[config.mk]
export PLATFORM = ihp-sg13g2
export DESIGN_NAME = qconv_output_writer
export DESIGN_NICKNAME = d
export VERILOG_FILES = /design/src/rtl/qconv_pkg.sv /design/src/rtl/qconv_out_quantize.sv /design/src/rtl/qconv_output_writer.sv
export SDC_FILE = /design/constraint.sdc
export NUM_CORES = 1
export LEC_CHECK = 0
export BUFFER_PORTS_ARGS = -buffer_cell sg13g2_buf_2
export CORE_ASPECT_RATIO = 0.9
export CORE_UTILIZATION = 52
export DETAILED_ROUTE_END_ITERATION = 8
export PLACE_DENSITY = 0.78
export SETUP_SLACK_MARGIN = 0.02
export SYNTH_ARGS = -nofsm -noshare
export SYNTH_HDL_FRONTEND = slang
export SYNTH_SLANG_ARGS = --single-unit
[constraint.sdc]
create_clock -name clk -period 2.15 [get_ports clk]
set_input_delay 0.1075 -clock clk [delete_from_list [all_inputs] [get_ports clk]]
set_output_delay 0.1075 -clock clk [all_outputs]
set_load 0.005 [all_outputs]
[src/rtl/qconv_pkg.sv]
// Shared definitions for the qconv output writer: FSM encoding, output bit width,
// threshold count and the bit-plane packing order.
package qconv_pkg;

    localparam logic [1:0] ST_IDLE  = 2'd0;
    localparam logic [1:0] ST_RUN   = 2'd1;
    localparam logic [1:0] ST_FLUSH = 2'd2;
    localparam logic [1:0] ST_DONE  = 2'd3;

    typedef enum logic [1:0] {
        S_IDLE  = ST_IDLE,
        S_RUN   = ST_RUN,
        S_FLUSH = ST_FLUSH,
        S_DONE  = ST_DONE
    } state_e;

    localparam int OUT_BIT_WIDTH = 2;
    localparam int NUM_TH        = 3;

    // Bit b of channel ch lands in plane b: planes are OC_UNROLL bits wide, plane 0 lowest.
    function automatic int plane_bit(input int ch, input int bit_idx, input int oc_unroll);
        return bit_idx * oc_unroll + ch;
    endfunction

endpackage

[src/rtl/qconv_out_quantize.sv]
// Per-channel quantizer: signed accumulator -> 2-bit code. Shift-and-clamp by default,
// three-threshold compare when QCONV_OUTPUT_THRESHOLD_EN is defined.
module qconv_out_quantize
    import qconv_pkg::*;
#(
    parameter int ACC_WIDTH = 16,
    parameter int SHIFT     = 4
) (
    input  logic [ACC_WIDTH-1:0]        acc_i,
`ifdef QCONV_OUTPUT_THRESHOLD_EN
    input  logic [NUM_TH*ACC_WIDTH-1:0] th_i,
`endif
    output logic [OUT_BIT_WIDTH-1:0]    q_o
);

`ifdef QCONV_OUTPUT_THRESHOLD_EN
    logic [NUM_TH-1:0] ge_w;

    always_comb begin
        for (int k = 0; k < NUM_TH; k++) begin
            ge_w[k] = $signed(acc_i) >= $signed(th_i[k*ACC_WIDTH +: ACC_WIDTH]);
        end
    end

    assign q_o = {1'b0, ge_w[0]} + {1'b0, ge_w[1]} + {1'b0, ge_w[2]};
`else
    localparam logic signed [ACC_WIDTH-1:0] Q_MAX = 3;
    logic signed [ACC_WIDTH-1:0] sh_w;

    assign sh_w = $signed(acc_i) >>> SHIFT;

    always_comb begin
        if (sh_w[ACC_WIDTH-1]) begin
            q_o = '0;
        end else if (sh_w > Q_MAX) begin
            q_o = 2'd3;
        end else begin
            q_o = sh_w[1:0];
        end
    end
`endif

endmodule

[src/rtl/qconv_output_writer.sv]
// Output writer for the kn2row WRITE_OUTPUT stream: quantize, pack into bit-planes,
// issue one write per beat. Optional threshold quantizer: QCONV_OUTPUT_THRESHOLD_EN.
module qconv_output_writer
    import qconv_pkg::*;
#(
    parameter int OC_UNROLL  = 8,
    parameter int ACC_WIDTH  = 16,
    parameter int BIT_WIDTH  = 2,
    parameter int ADDR_WIDTH = 32,
    parameter int DIM_WIDTH  = 16,
    parameter int SHIFT      = 4
) (
    input  logic                              clk,
    input  logic                              rstn,
    input  logic                              start,
    input  logic [DIM_WIDTH-1:0]              cfg_out_w,
    input  logic [DIM_WIDTH-1:0]              cfg_out_h,
    input  logic [DIM_WIDTH-1:0]              cfg_oc_groups,
    input  logic [ADDR_WIDTH-1:0]             cfg_base,
    output logic                              busy,
    output logic                              done,
    input  logic                              in_valid,
    output logic                              in_ready,
    input  logic [OC_UNROLL*ACC_WIDTH-1:0]    in_acc,
`ifdef QCONV_OUTPUT_THRESHOLD_EN
    input  logic [OC_UNROLL*3*ACC_WIDTH-1:0]  in_th,
`endif
    output logic                              wr_valid,
    input  logic                              wr_ready,
    output logic [ADDR_WIDTH-1:0]             wr_addr,
    output logic [OC_UNROLL*BIT_WIDTH-1:0]    wr_data
);

    state_e                         state_q, state_d;
    logic [DIM_WIDTH-1:0]           w_q, w_d, h_q, h_d, groups_q, groups_d;
    logic [DIM_WIDTH-1:0]           x_q, x_d, y_q, y_d, g_q, g_d;
    logic [ADDR_WIDTH-1:0]          ptr_q, ptr_d, row_q, row_d;
    logic                           wr_valid_q, wr_valid_d;
    logic [ADDR_WIDTH-1:0]          wr_addr_q, wr_addr_d;
    logic [OC_UNROLL*BIT_WIDTH-1:0] wr_data_q, wr_data_d;

    logic [OUT_BIT_WIDTH-1:0]       q_w [OC_UNROLL];
    logic [OC_UNROLL*BIT_WIDTH-1:0] packed_w;
    logic                           accept_w, x_end_w, y_end_w, g_end_w;
    logic [ADDR_WIDTH-1:0]          stride_w;

    for (genvar i = 0; i < OC_UNROLL; i++) begin : g_quant
        qconv_out_quantize #(
            .ACC_WIDTH(ACC_WIDTH),
            .SHIFT    (SHIFT)
        ) u_quant (
            .acc_i(in_acc[i*ACC_WIDTH +: ACC_WIDTH]),
`ifdef QCONV_OUTPUT_THRESHOLD_EN
            .th_i (in_th[i*NUM_TH*ACC_WIDTH +: NUM_TH*ACC_WIDTH]),
`endif
            .q_o  (q_w[i])
        );
    end

    always_comb begin
        packed_w = '0;
        for (int i = 0; i < OC_UNROLL; i++) begin
            for (int b = 0; b < BIT_WIDTH; b++) begin
                packed_w[plane_bit(i, b, OC_UNROLL)] = q_w[i][b];
            end
        end
    end

    // A new beat may enter only when the output register is empty or draining this cycle.
    assign in_ready = (state_q == S_RUN) && (!wr_valid_q || wr_ready);
    assign accept_w = in_valid && in_ready;
    assign x_end_w  = (x_q == w_q - DIM_WIDTH'(1));
    assign y_end_w  = (y_q == h_q - DIM_WIDTH'(1));
    assign g_end_w  = (g_q == groups_q - DIM_WIDTH'(1));
    assign stride_w = ADDR_WIDTH'(groups_q);

    assign busy     = (state_q != S_IDLE);
    assign done     = (state_q == S_DONE);
    assign wr_valid = wr_valid_q;
    assign wr_addr  = wr_addr_q;
    assign wr_data  = wr_data_q;

    always_comb begin
        state_d    = state_q;
        w_d        = w_q;
        h_d        = h_q;
        groups_d   = groups_q;
        x_d        = x_q;
        y_d        = y_q;
        g_d        = g_q;
        ptr_d      = ptr_q;
        row_d      = row_q;
        wr_valid_d = wr_valid_q;
        wr_addr_d  = wr_addr_q;
        wr_data_d  = wr_data_q;

        case (state_q)
            S_IDLE: begin
                if (start) begin
                    w_d      = cfg_out_w;
                    h_d      = cfg_out_h;
                    groups_d = cfg_oc_groups;
                    x_d      = '0;
                    y_d      = '0;
                    g_d      = '0;
                    ptr_d    = cfg_base;
                    row_d    = cfg_base;
                    if (cfg_out_w == '0 || cfg_out_h == '0 || cfg_oc_groups == '0) begin
                        state_d = S_DONE;
                    end else begin
                        state_d = S_RUN;
                    end
                end
            end
            S_RUN: begin
                if (accept_w) begin
                    if (x_end_w) begin
                        x_d = '0;
                        if (y_end_w) begin
                            // Next channel group restarts one word past the previous group's first pixel.
                            y_d   = '0;
                            g_d   = g_q + DIM_WIDTH'(1);
                            row_d = row_q + ADDR_WIDTH'(1);
                            ptr_d = row_q + ADDR_WIDTH'(1);
                            if (g_end_w) begin
                                state_d = S_FLUSH;
                            end
                        end else begin
                            y_d   = y_q + DIM_WIDTH'(1);
                            ptr_d = ptr_q + stride_w;
                        end
                    end else begin
                        x_d   = x_q + DIM_WIDTH'(1);
                        ptr_d = ptr_q + stride_w;
                    end
                end
            end
            S_FLUSH: begin
                if (!wr_valid_q || wr_ready) begin
                    state_d = S_DONE;
                end
            end
            S_DONE: begin
                state_d = S_IDLE;
            end
            default: begin
                state_d = S_IDLE;
            end
        endcase

        if (accept_w) begin
            wr_valid_d = 1'b1;
            wr_addr_d  = ptr_q;
            wr_data_d  = packed_w;
        end else if (wr_ready) begin
            wr_valid_d = 1'b0;
        end
    end

    always_ff @(posedge clk) begin
        if (!rstn) begin
            state_q    <= S_IDLE;
            w_q        <= '0;
            h_q        <= '0;
            groups_q   <= '0;
            x_q        <= '0;
            y_q        <= '0;
            g_q        <= '0;
            ptr_q      <= '0;
            row_q      <= '0;
            wr_valid_q <= 1'b0;
            wr_addr_q  <= '0;
            wr_data_q  <= '0;
        end else begin
            state_q    <= state_d;
            w_q        <= w_d;
            h_q        <= h_d;
            groups_q   <= groups_d;
            x_q        <= x_d;
            y_q        <= y_d;
            g_q        <= g_d;
            ptr_q      <= ptr_d;
            row_q      <= row_d;
            wr_valid_q <= wr_valid_d;
            wr_addr_q  <= wr_addr_d;
            wr_data_q  <= wr_data_d;
        end
    end

endmodule

; ---- After elaboration in Yosys (flattened, before gate mapping)
; Cells that the tools add are included.
[op_classes]
muxes = 47
reduce_logical = 18
n_addsub = 8
magnitude_cmp = 8
eq_ne = 12
[op_table]
columns = cell, count
row1 = $mux 32, 7
row2 = $mux 16, 9
row3 = $pmux 32 s2, 2
row4 = $gt 12x3->1 const B, 8
row5 = $pmux 16 s2, 3
row6 = $add 16x1->16 const B, 3
row7 = $eq 16x16->1, 3
row8 = $logic_not 16->1, 3
row9 = $sub 16x1->16 const B, 3
row10 = $mux 2, 23
row11 = $add 32x1->32 const B, 1
row12 = $add 32x16->32, 1
row13 = $ne 2x2->1 const B, 6
row14 = $pmux 2 s4, 1
row15 = $reduce_and 6->1, 1
row16 = $reduce_bool 2->1, 3
row17 = $reduce_and 5->1, 1
row18 = $eq 2x2->1 const B, 2
row19 = $reduce_and 4->1, 1
row20 = $logic_or 1x1->1, 3
row21 = $reduce_and 3->1, 1
row22 = $eq 2x1->1 const B, 1
row23 = $logic_and 1x1->1, 2
row24 = $logic_not 2->1, 1
row25 = 3 further kinds, 4
[word_totals]
register_bits = 211
inputBits = 213
elab_cells = 105

; ---- Logic depth before layout (Yosys ltp)
; Gate-level depths: netlist of the first run.
[depth]
ltp_word = 7
mapped_depth = 17

; ---- Cells and area by module
; From an unflattened synthesis of the first run, not the netlist that was laid out.
[unflattened]
cells_unflattened = 1831
area_unflattened_um2 = 26168.3
[by_module_without_submodules]
columns = mod, area_per_inst_um2, seq_area_each_um2, instances, cells_each
row1 = qconv_output_writer, 25602.2, 10336.6, 1, 1783
row2 = qconv_out_quantize, 70.8, 0.0, 8, 6

; ---- Worst setup path before layout of the first run
; OpenSTA, ideal clock, no wires.
[synth_path]
path_type = reg2reg
start = register h_q[0]
end = register g_q[15]
stages_incl_launch_ff = 16
path_buffers = 5
required_time_ns = 2.028
setup_ns = 0.122
period_less_slack_ns = 2.101
path_slack_ns = 0.049
t_arrival_ns = 1.979
cell_sequence = dfrbpq_1 buf_4 or4_1 buf_4 or4_1 buf_2 nor4_1 o21ai_1 a22oi_1 nand4_1 buf_8 a21o_1 buf_2 nor4_2 a21o_1 a21oi_1
[synth_via]
elab_chain_cells = 4
[synth_lines]
columns = item, line_no
row1 = start: declaration, qconv_output_writer.sv:35  ; logic [DIM_WIDTH-1:0] w_q, w_d, h_q, h_d, groups_q, groups_d;
row2 = start signal: assignment, qconv_output_writer.sv:164  ; h_q <= '0;
row3 = start signal: assignment, qconv_output_writer.sv:177  ; h_q <= h_d;
row4 = $sub 16x1->16, qconv_output_writer.sv:73  ; assign y_end_w = (y_q == h_q - DIM_WIDTH'(1));
row5 = $eq 16x16->1, qconv_output_writer.sv:73
row6 = $ne 2x2->1 (no line), --
row7 = $reduce_and 5->1 (no line), --
row8 = end signal: assignment, qconv_output_writer.sv:181  ; g_q <= g_d;
row9 = end: declaration, qconv_output_writer.sv:36  ; logic [DIM_WIDTH-1:0] x_q, x_d, y_q, y_d, g_q, g_d;
; No other way between the ends.
; A chain may end at the register's enable or synchronous reset.

; ---- Worst setup path in the final report of the first run
[layout_path]
start = register h_q[0]
end = register g_q[13]
; The elaborated chain is that of the path after synthesis.

==> results of run 1 <==
-- cells by family (layout without fill, tap and decap cells) --
group | Yosys count | after routing | share of synthesized area, %
XOR/XNOR | 122 | 122 | 6.86
AND/OR/NAND/NOR | 805 | 805 | 28.0
other | 1 | 211 | 0.0281
AO/OA/AOI/OAI | 342 | 342 | 12.7
multiplexers | 41 | 41 | 2.88
flip-flops | 211 | 211 | 40.1
buffers and inverters | 299 | 621 | 9.42
-- layer usage --
metal	vias up	GRT usage [%]	wire, µm
Metal5	-	0	34
Metal4	6	1.21	4210
Metal3	595	17.7	26000
Metal2	6404	28.8	30900
Metal1	7180	-	-
-- metrics by stage --
step / area (µm²) / power (mW)
2_1_floorplan: 27300 / 6.75
3_3_place_gp: 29100 / 7.15
3_5_place_dp: 29100 / 7.21
4_1_cts: 31500 / 10.6
5_1_grt: 32200 / 11.0
6_report: 32200 / 10.7
-- cells in the mapped netlist, drive strengths merged, types with 17 or more instances --
library cell / number
nor2: 198
nand4: 34
buf: 235
nand3: 116
xnor2: 79
nand2b: 17
nor3: 76
and2: 54
dfrbpq: 211
a21oi: 186
nand2: 158
a22oi: 19
o21ai: 107
mux2: 41
nor4: 59
a21o: 17
inv: 64
and4: 17
xor2: 43
nor2b: 21
-- worst register-to-register path, stage delays in order (launching register included) --
cell and delay [ns]:
dfrbpq_1 0.17, or4_1 0.28, buf_2 0.12, nor2_1 0.06, a221oi_1 0.11, or4_1 0.24, nor4_2 0.09, buf_2 0.11
nand4_1 0.11, buf_4 0.13, a21o_2 0.18, buf_4 0.09, buf_8 0.08, nor3_2 0.13, xnor2_1 0.13, nor2_1 0.05
-- power groups by stage --
stage               combinational (mW)  clock [mW]  sequential [mW]
finish                            1.64        3.27             5.76
global placement                  1.37           0             5.79
floorplan                         1.05           0             5.70
global route                      1.80        3.44             5.78
detailed placement                1.41           0             5.80
CTS                               1.51        3.30             5.75
-- registers in the layout, indices dropped and copies added (netlist names) --
| register | cells |
|---|---|
| g_q | 16 |
| groups_q | 16 |
| h_q | 16 |
| ptr_q | 32 |
| row_q | 32 |
| state_q | 2 |
| w_q | 16 |
| wr_addr | 32 |
| wr_data | 16 |
| wr_valid | 1 |
| x_q | 16 |
| y_q | 16 |
-- final cells by class --
type	count	share of cell area (%)
multi-input combinational	1310	41.6
sequential	211	32.1
timing repair buffer	523	15.9
tie	211	4.76
clock buffer	34	4.45
inverter	64	1.08
-- worst max-delay path by stage --
stage	from	to	slack, ns	cells after the start
5_1_grt	h_q[4]	g_q[13]	-0.16	15
3_3_place_gp	h_q[0]	ptr_q[11]	0.01	14
2_1_floorplan	h_q[0]	g_q[15]	0.05	15
4_1_cts	h_q[3]	ptr_q[31]	0.003	13
6_report	h_q[0]	g_q[13]	-0.05	15
3_5_place_dp	h_q[0]	ptr_q[10]	-0.09	13
-- what timing repair did --
item                       CTS  global route
hold buffers                47             0
setup endpoints to repair   86           112
hold endpoints to repair    50             0
setup buffers               12            18
gates resized for setup     23           100
pin swaps                   17            81
==> results.txt, run 1 <==
Status - finished with violations
Failing checks - negative setup slack
Setup Viol. Count Final - 6
WP buf/inv - 5
Worst endpoint required time - 2.33 ns
Endpoint of the worst hold-timing path - groups_q[2]
Remaining Overflow, GRT - 0
Area leader, netlist - dfrbpq_1
Worst slew pin tran - 0.424 ns
Pre-Repair DR Iteration Count - 5
Clock power share - 30.7%
Clk pin slew, worst setup/hold paths - 0.03 ns
Pins Over Slew Limit - 0
Final Util - 66.1%
Critical Path Sink Type - flip-flop
Hold_ws - 0.0151 ns
Commonest non-fill, non-tap cell in the layout - buf_2
Drt via density - 6.03
Crit path launch type - flip-flop
Sw power - 2.23 mW
CTS Buffer Depth - 3
Die width - 270 µm
Vias in the first global route - 14,000
Sequential area share after synthesis - 40.1%
Place WS - -0.0922 ns
Hold crit path type - input pin to flip-flop
Global-route wire length before repair - 93,600 µm
GR Util All Layers - 11.6%
DP HPWL - 47,000 µm
FF/Latch Area - 10,300 µm²
Share of layout cells above drive strength 1 - 17.5%
Die area - 66,500 µm²
Layout area overhead - 24.7%
Clock latency on the worst-skew pair - 0.31 ns
Final worst path period share - 102%
Area of the mapped netlist - 25,800 µm²
Peak supply drop - 10.9 mV
Rows - 55
Area of the multi-input gates - 13,400 µm²
Total vias in the final route - 14,200
Total wire length - 61,200 µm
Die Y - 246 µm
Sink Count - 211
Combinational Power Share - 15.4%
Max Cap Viol - 0
Leak pwr - 1230 nW
Core ar. - 48,700 µm²
Top post-synthesis cells by area - dfrbpq_1 40%, a21oi_1 6.5%, nor2_1 5.5%
H-tree levels - 2
Most frequent cells in the layout - 263 x buf_2, 211 x tiehi, 207 x dfrbpq_1
Tmin final - 2.20 ns
PortBufs - 232
Reg2Reg Setup Slack - -0.05 ns
Final WS setup - -0.0484 ns
Flop and latch count out of synthesis - 211
ANT cells - 0
Crit Path Class - flip-flop to flip-flop
Switch share - 20.9%
Yosys cell types - 34
Setup Skew - 0.0145 ns
Drt drc - 0
Normalized max-slew margin - 83.1%
Post-layout nets - 2,566
Max Clk Rate - 455 MHz
Worst R2R Start - h_q[0]
Max-fanout violation count - 0
TritonCTS Buffers - 32
Non-filler cells, final - 2,353
DP Cell Count - 2,242
Final ANT Viol Nets - 0
Cells after synthesis - 1,821
Slowest-stage cell, CP - or4_1
Arr. time, crit path - 2.38 ns
CTS tree - built
Tap cells - 0
CP Max Fanout - 6
Seq pwr share - 54.0%
Max stage delay on crit path - 0.28 ns
Syn_area_per_cell - 14.2 µm²
I/O pin cnt - 265
DR iter-0 viols - 903
R2R cell count - 15
Starting Density - 53.0%
Worst hold path depth - 3
Critical path, cell by cell - or4_1, buf_2, nor2_1, a221oi_1, or4_1, nor4_2, buf_2, nand4_1, buf_4, a21o_2, buf_4, buf_8, nor3_2, xnor2_1, nor2_1
RSZ-0062 raised after global routing - yes
Post-route setup TNS - -0.105 ns
Ys Warns - 1
Reg2reg end - g_q[13]
Delay-heaviest family, CP - simple AND/OR/NAND/NOR gates
Proportion of netlist area held by the largest area contributor - 40.1%
Final hold violation count - 0
CTS Root Cell - buf_8
GPL Wtd Cong - 0.502
Routed WL per cell - 26.0 µm
Initial antenna violation count - 0
Power Dens Cells - 332 nW/µm²
HP Start - cfg_oc_groups[2]
Filler cell count - 2,430
Pin count of the biggest net entering global routing - 9
Cell Int Power - 8.44 mW
Dominant synthesized flop cell - dfrbpq_1
(Power assumes the default switching activity.)
==> run 2, diff against run 1 <==
CORE_UTILIZATION = 45   (was 52)
PLACE_DENSITY = 0.69   (was 0.78)
==> run 2 against run 1 <==
Register-to-register slack better by 0.06 ns. Clock skew about the same. Global-route usage down 1.6 points. The flow now finishes without violations. Maximum frequency up 2.8%. Power up 0.16%. Clock-buffer cell count unchanged. First-iteration DRC count down 18%. Combinational power about the same. Clock power about the same. Routed wire length down 1.7%.
==> results.txt, run 2 (synthesized netlist as in run 1, its figures left out) <==
Max-fanout violation count - 0 (unchanged)
CP Max Fanout - 7 (+1)
I/O pin cnt - 265 (unchanged)
Vias in the first global route - 13,900 (-0.71%)
Hold crit path type - input pin to flip-flop
Drt via density - 5.89 (-2.4%)
Leak pwr - 1670 nW (+36%)
Clk pin slew, worst setup/hold paths - 0.03 ns (about the same)
Total wire length - 60,100 µm (-1.7%)
FF/Latch Area - 10,300 µm² (about the same)
Pwr Total - 10.7 mW (+0.16%)
DP HPWL - 47,200 µm (+0.41%)
Delay-heaviest family, CP - simple AND/OR/NAND/NOR gates
Global-route wire length before repair - 91,800 µm (-1.9%)
CTS tree - built
Setup Viol. Count Final - 0 (-6)
Clock latency on the worst-skew pair - 0.31 ns (about the same)
Worst hold path depth - 3 (unchanged)
GPL Wtd Cong - 0.486 (-3.2%)
Pre-Repair DR Iteration Count - 4 (-1)
Reg2Reg Setup Slack - 0.01 ns (+0.06 ns)
GR Util All Layers - 10.0% (-1.6 points)
Post-layout nets - 2,575 (+0.35%)
Drt drc - 0 (unchanged)
Power Dens Cells - 330 nW/µm² (-0.39%)
Final WS setup - 0.0123 ns (+0.0607 ns)
Max stage delay on crit path - 0.25 ns (-0.03 ns)
Status - complete, no violations
Endpoint of the worst hold-timing path - w_q[13]
HP Start - cfg_out_w[13]
Tmin final - 2.14 ns (-0.0607 ns)
Pins Over Slew Limit - 0 (unchanged)
Tap cells - 0 (unchanged)
Remaining Overflow, GRT - 0 (unchanged)
Final worst path period share - 99.4% (-2.8 points)
RSZ-0062 raised after global routing - yes
Post-route setup TNS - 0 ns (+0.105 ns)
Slowest-stage cell, CP - or4_1
TritonCTS Buffers - 32 (unchanged)
Critical Path Sink Type - flip-flop
Starting Density - 45.9% (-7.1 points)
PortBufs - 232 (unchanged)
Total vias in the final route - 13,900 (-2.0%)
Filler cell count - 3,086 (+27%)
Die width - 287 µm (+6.5%)
Final hold violation count - 0 (unchanged)
H-tree levels - 2 (unchanged)
Crit path launch type - flip-flop
Setup Skew - 0.0148 ns (+0.000237 ns)
Pin count of the biggest net entering global routing - 9 (unchanged)
Layout area overhead - 25.4%
ANT cells - 0 (unchanged)
Commonest non-fill, non-tap cell in the layout - buf_2
Initial antenna violation count - 0 (unchanged)
Die Y - 262 µm (+6.4%)
Worst endpoint required time - 2.34 ns (about the same)
Worst R2R Start - h_q[3]
Place WS - -0.0759 ns (+0.0163 ns)
Rows - 59 (+7.3%)
Peak supply drop - 7.85 mV (-28%)
Hold_ws - 0.0182 ns (+0.00318 ns)
CTS Root Cell - buf_8
Die area - 75,300 µm² (+13%)
Arr. time, crit path - 2.32 ns (-0.06 ns)
Max Cap Viol - 0 (unchanged)
WP buf/inv - 4 (-1)
Max Clk Rate - 468 MHz (+2.8%)
Normalized max-slew margin - 81.4% (-1.6 points)
Critical path, cell by cell - or4_1, buf_2, or4_1, o21ai_1, nand4_1, a22oi_1, nand4_1, buf_4, a21o_2, buf_8, buf_16, o21ai_1, a21oi_1
R2R cell count - 13 (-2)
Most frequent cells in the layout - 263 x buf_2, 211 x tiehi, 209 x dfrbpq_1
DR iter-0 viols - 744 (-18%)
Core ar. - 56,200 µm² (+15%)
Final ANT Viol Nets - 0 (unchanged)
Sink Count - 211 (unchanged)
Area of the multi-input gates - 13,500 µm² (+0.57%)
CTS Buffer Depth - 3 (unchanged)
Share of layout cells above drive strength 1 - 18.1% (+0.61 points)
Crit Path Class - flip-flop to flip-flop
Worst slew pin tran - 0.465 ns (+0.0410 ns)
Routed WL per cell - 25.5 µm (-2.1%)
Reg2reg end - row_q[4]
==> run 2: cell types whose count changed in the layout (fill, tap and decap cells not counted), sizes merged <==
cell and change:
dlygate4sd3 +3, buf +6
==> run 2: cell type report <==
cell class | count | area share [%]
tie | 211 | 4.73
clock buffer | 34 | 4.43
multi-input combinational | 1310 | 41.6
timing repair buffer | 532 | 16.2
sequential | 211 | 32.0
inverter | 64 | 1.08
==> run 2: worst max path at each step <==
stage	start	to	slack, ns	cells after the start
2_1_floorplan	h_q[0]	g_q[15]	0.05	15
3_3_place_gp	h_q[0]	ptr_q[10]	-0.01	14
3_5_place_dp	h_q[0]	ptr_q[28]	-0.08	13
4_1_cts	h_q[0]	g_q[9]	0.003	15
5_1_grt	h_q[3]	ptr_q[7]	-0.17	13
6_report	h_q[3]	row_q[4]	0.01	13
==> run 2: metal layers <==
layer	vias up	wire [µm]	GRT usage, %
Metal3	398	26700	16.0
Metal4	7	2350	0.163
Metal2	6317	31000	24.6
Metal1	7182	-	-
Metal5	-	94	0
==> run 2: worst min-delay path, cell delays in order <==
cell and delay (ns):
buf_2 0.06, nand3_1 0.05, a21oi_1 0.07
==> run 2: what timing repair did <==
item	in CTS	in global routing
setup endpoints to repair	75	112
setup buffers	7	27
gates resized for setup	16	118
pin swaps	12	100
hold endpoints to repair	57	0
hold buffers	50	0
==> run 2: power breakdown <==
group	switching, mW	internal, mW	total, mW
registers	0.147	5.61	5.75
clock network	1.18	2.12	3.30
logic	0.913	0.722	1.64
==> run 2: stage by stage <==
| stage | instance area [µm²] | instances | utilization [%] |
|---|---|---|---|
| 6_report | 32400 | 2362 | 57.6 |
| 5_1_grt | 32400 | 2362 | 57.6 |
| 4_1_cts | 31500 | 2338 | 56.1 |
| 3_5_place_dp | 29100 | 2247 | 51.8 |
| 3_3_place_gp | 29100 | 2247 | 51.8 |
| 2_1_floorplan | 27300 | 2031 | - |
==> run 3, diff against run 2 <==
CORE_MARGIN = 18   (was default)
PLACE_DENSITY = 0.66   (was 0.69)
clock period = 2.2 ns   (was 2.15 ns; I/O delays follow)
==> run 3 against run 2 <==
The flow now finishes with violations (negative setup slack). Clock-buffer cell count stayed put. Flip-flop and latch count stayed put. Global-route usage is 0.088 points higher. Combinational power hardly changed. Routed wire length is 0.83% higher. Critical path type unchanged.
==> results.txt, run 3 (synthesized netlist as in run 1, its figures left out) <==
Routed wl Metal3 - 26,700 µm (+0.22%)
Pwr Total - 10.5 mW (-1.8%)
Max Cap Viol - 0 (unchanged)
PortBufs - 232 (unchanged)
Clock latency on the worst-skew pair - 0.31 ns (about the same)
Arr. time, crit path - 2.45 ns (+0.13 ns)
Status - finished with violations
Drt drc - 0 (unchanged)
I/O pin cnt - 265 (unchanged)
Final WS setup - -0.0650 ns (-0.0773 ns)
Final worst path period share - 103% (+3.5 points)
Final ANT Viol Nets - 0 (unchanged)
CP Max Fanout - 7 (unchanged)
Most frequent cells in the layout - 257 x buf_2, 211 x tiehi, 210 x dfrbpq_1
Die area - 75,900 µm² (+0.73%)
DP HPWL - 47,200 µm (-0.17%)
Clk pin slew, worst setup/hold paths - 0.03 ns (about the same)
Layout area overhead - 26.2%
Die width - 288 µm (+0.35%)
Setup Skew - 0.0113 ns (-0.00344 ns)
Rows - 59 (unchanged)
Tap cells - 0 (unchanged)
Peak supply drop - 18.5 mV (+140%)
H-tree levels - 2 (unchanged)
Clock power share - 30.7% (-0.2 points)
Post-route setup TNS - -1.09 ns (-1.09 ns)
Global-route wire length before repair - 92,800 µm (+1.0%)
Crit Path Class - flip-flop to flip-flop
Worst endpoint required time - 2.38 ns (+0.04 ns)
Normalized max-slew margin - 79.2% (-2.3 points)
Pins Over Slew Limit - 0 (unchanged)
Filler cell count - 3,051 (-1.1%)
Hold crit path type - input pin to flip-flop
Setup Viol. Count Final - 43 (+43)
Starting Density - 45.9% (unchanged)
CTS tree - built
ANT cells - 0 (unchanged)
Post-layout nets - 2,571 (-0.16%)
Total vias in the final route - 13,900 (+0.086%)
Power Dens Cells - 322 nW/µm² (-2.5%)
Final Util - 58.0% (+0.38 points)
Die Y - 263 µm (+0.38%)
GPL Wtd Cong - 0.599 (+23%)
TritonCTS Buffers - 32 (unchanged)
Core ar. - 56,200 µm² (unchanged)
Metal4 WL - 2710 µm (+15%)
Share of layout cells above drive strength 1 - 18.1% (-0.054 points)
DR iter-0 viols - 752 (+1.1%)
GR Util All Layers - 10.1% (+0.088 points)
Non-filler cells, final - 2,358 (-0.17%)
Worst slew pin tran - 0.523 ns (+0.0571 ns)
Remaining Overflow, GRT - 0 (unchanged)
DP Cell Count - 2,235 (-0.53%)
Final hold violation count - 0 (unchanged)
Pin count of the biggest net entering global routing - 9 (unchanged)
Commonest non-fill, non-tap cell in the layout - buf_2
Sw power - 2.20 mW (-1.7%)
CTS Buffer Depth - 3 (unchanged)
Worst hold path depth - 3 (unchanged)
Wl on Metal2 - 31,200 µm (+0.44%)
Final instance area - 32,600 µm² (+0.66%)
Initial antenna violation count - 0 (unchanged)
Tmin final - 2.27 ns (+0.127 ns)
Vias in the first global route - 13,800 (-0.51%)
R2R cell count - 14 (+1)
Cell Int Power - 8.29 mW (-1.8%)
Failing checks - negative setup slack
Max Clk Rate - 442 MHz (-5.6%)
Crit path launch type - flip-flop
DP Area - 29,000 µm² (-0.31%)
Total wire length - 60,600 µm (+0.83%)
Max-fanout violation count - 0 (unchanged)
Sink Count - 211 (unchanged)
Combinational Power Share - 15.7% (+0.4 points)
Place WS - -0.0967 ns (-0.0208 ns)
CTS Root Cell - buf_8
Critical Path Sink Type - flip-flop
Seq pwr share - 53.5% (-0.3 points)
Drt via density - 5.90 (+0.26%)
Leak pwr - 1670 nW (about the same)
RSZ-0062 raised after global routing - yes
Hold_ws - 0.0266 ns (+0.00836 ns)
Switch share - 21.0% (about the same)
Pre-Repair DR Iteration Count - 5 (+1)
Routed WL per cell - 25.7 µm (+1.0%)
[run 3: cell count changes in the layout (fill, tap and decap cells not counted), sizes merged]
cell	previous run	this run
dlygate4sd3	50	51
buf	516	511
[run 3: layout make-up]
cell class / instances / area [µm²] / share of cell area, %
tie: 211 / 1530 / 4.70
clock buffer: 34 / 1430 / 4.40
multi-input combinational: 1310 / 13500 / 41.3
inverter: 64 / 348 / 1.07
timing repair buffer: 528 / 5460 / 16.8
sequential: 211 / 10300 / 31.7
[run 3: path summary, 6_finish.rpt]
kind	slack, ns	startpoint	to
hold reg to reg	0.30	wr_addr[31]	wr_addr[31]
setup / recovery	-0.07	h_q[0]	row_q[30]
setup reg to reg	-0.07	h_q[0]	row_q[30]
hold / removal	0.03	cfg_oc_groups[7]	groups_q[7]
[run 3: power groups by stage]
stage                     logic [mW]  clock network (mW)  registers, mW
after floorplan                 1.03                   0           5.57
after global placement          1.36                   0           5.65
after detailed placement        1.40                   0           5.66
after CTS                       1.50                3.26           5.62
after global routing            1.83                3.40           5.64
final                           1.65                3.23           5.62
[run 3: repair_timing]
item,CTS,global route
pin swaps,15,82
hold endpoints to repair,58,0
endpoints found under the setup margin,82,106
hold buffers,51,0
gates resized for setup,17,124
setup buffers,16,29
[run 3: metal layers]
metal | global-route usage [%] | up-vias | share of wire [%]
Metal4 | 0.434 | 3 | 4.5
Metal3 | 16.1 | 408 | 44
Metal1 | - | 7192 | -
Metal5 | 0 | - | 0.064
Metal2 | 24.9 | 6313 | 51
[run 3: critical path: stages, from the launching register on]
cell	delay (ns)
dfrbpq_1	0.17
or4_1	0.26
buf_2	0.11
or4_1	0.21
buf_2	0.11
nor3_2	0.06
o21ai_1	0.09
a22oi_1	0.17
nand4_1	0.15
buf_4	0.15
a21o_2	0.21
buf_16	0.12
buf_16	0.08
o21ai_1	0.16
a21oi_1	0.08
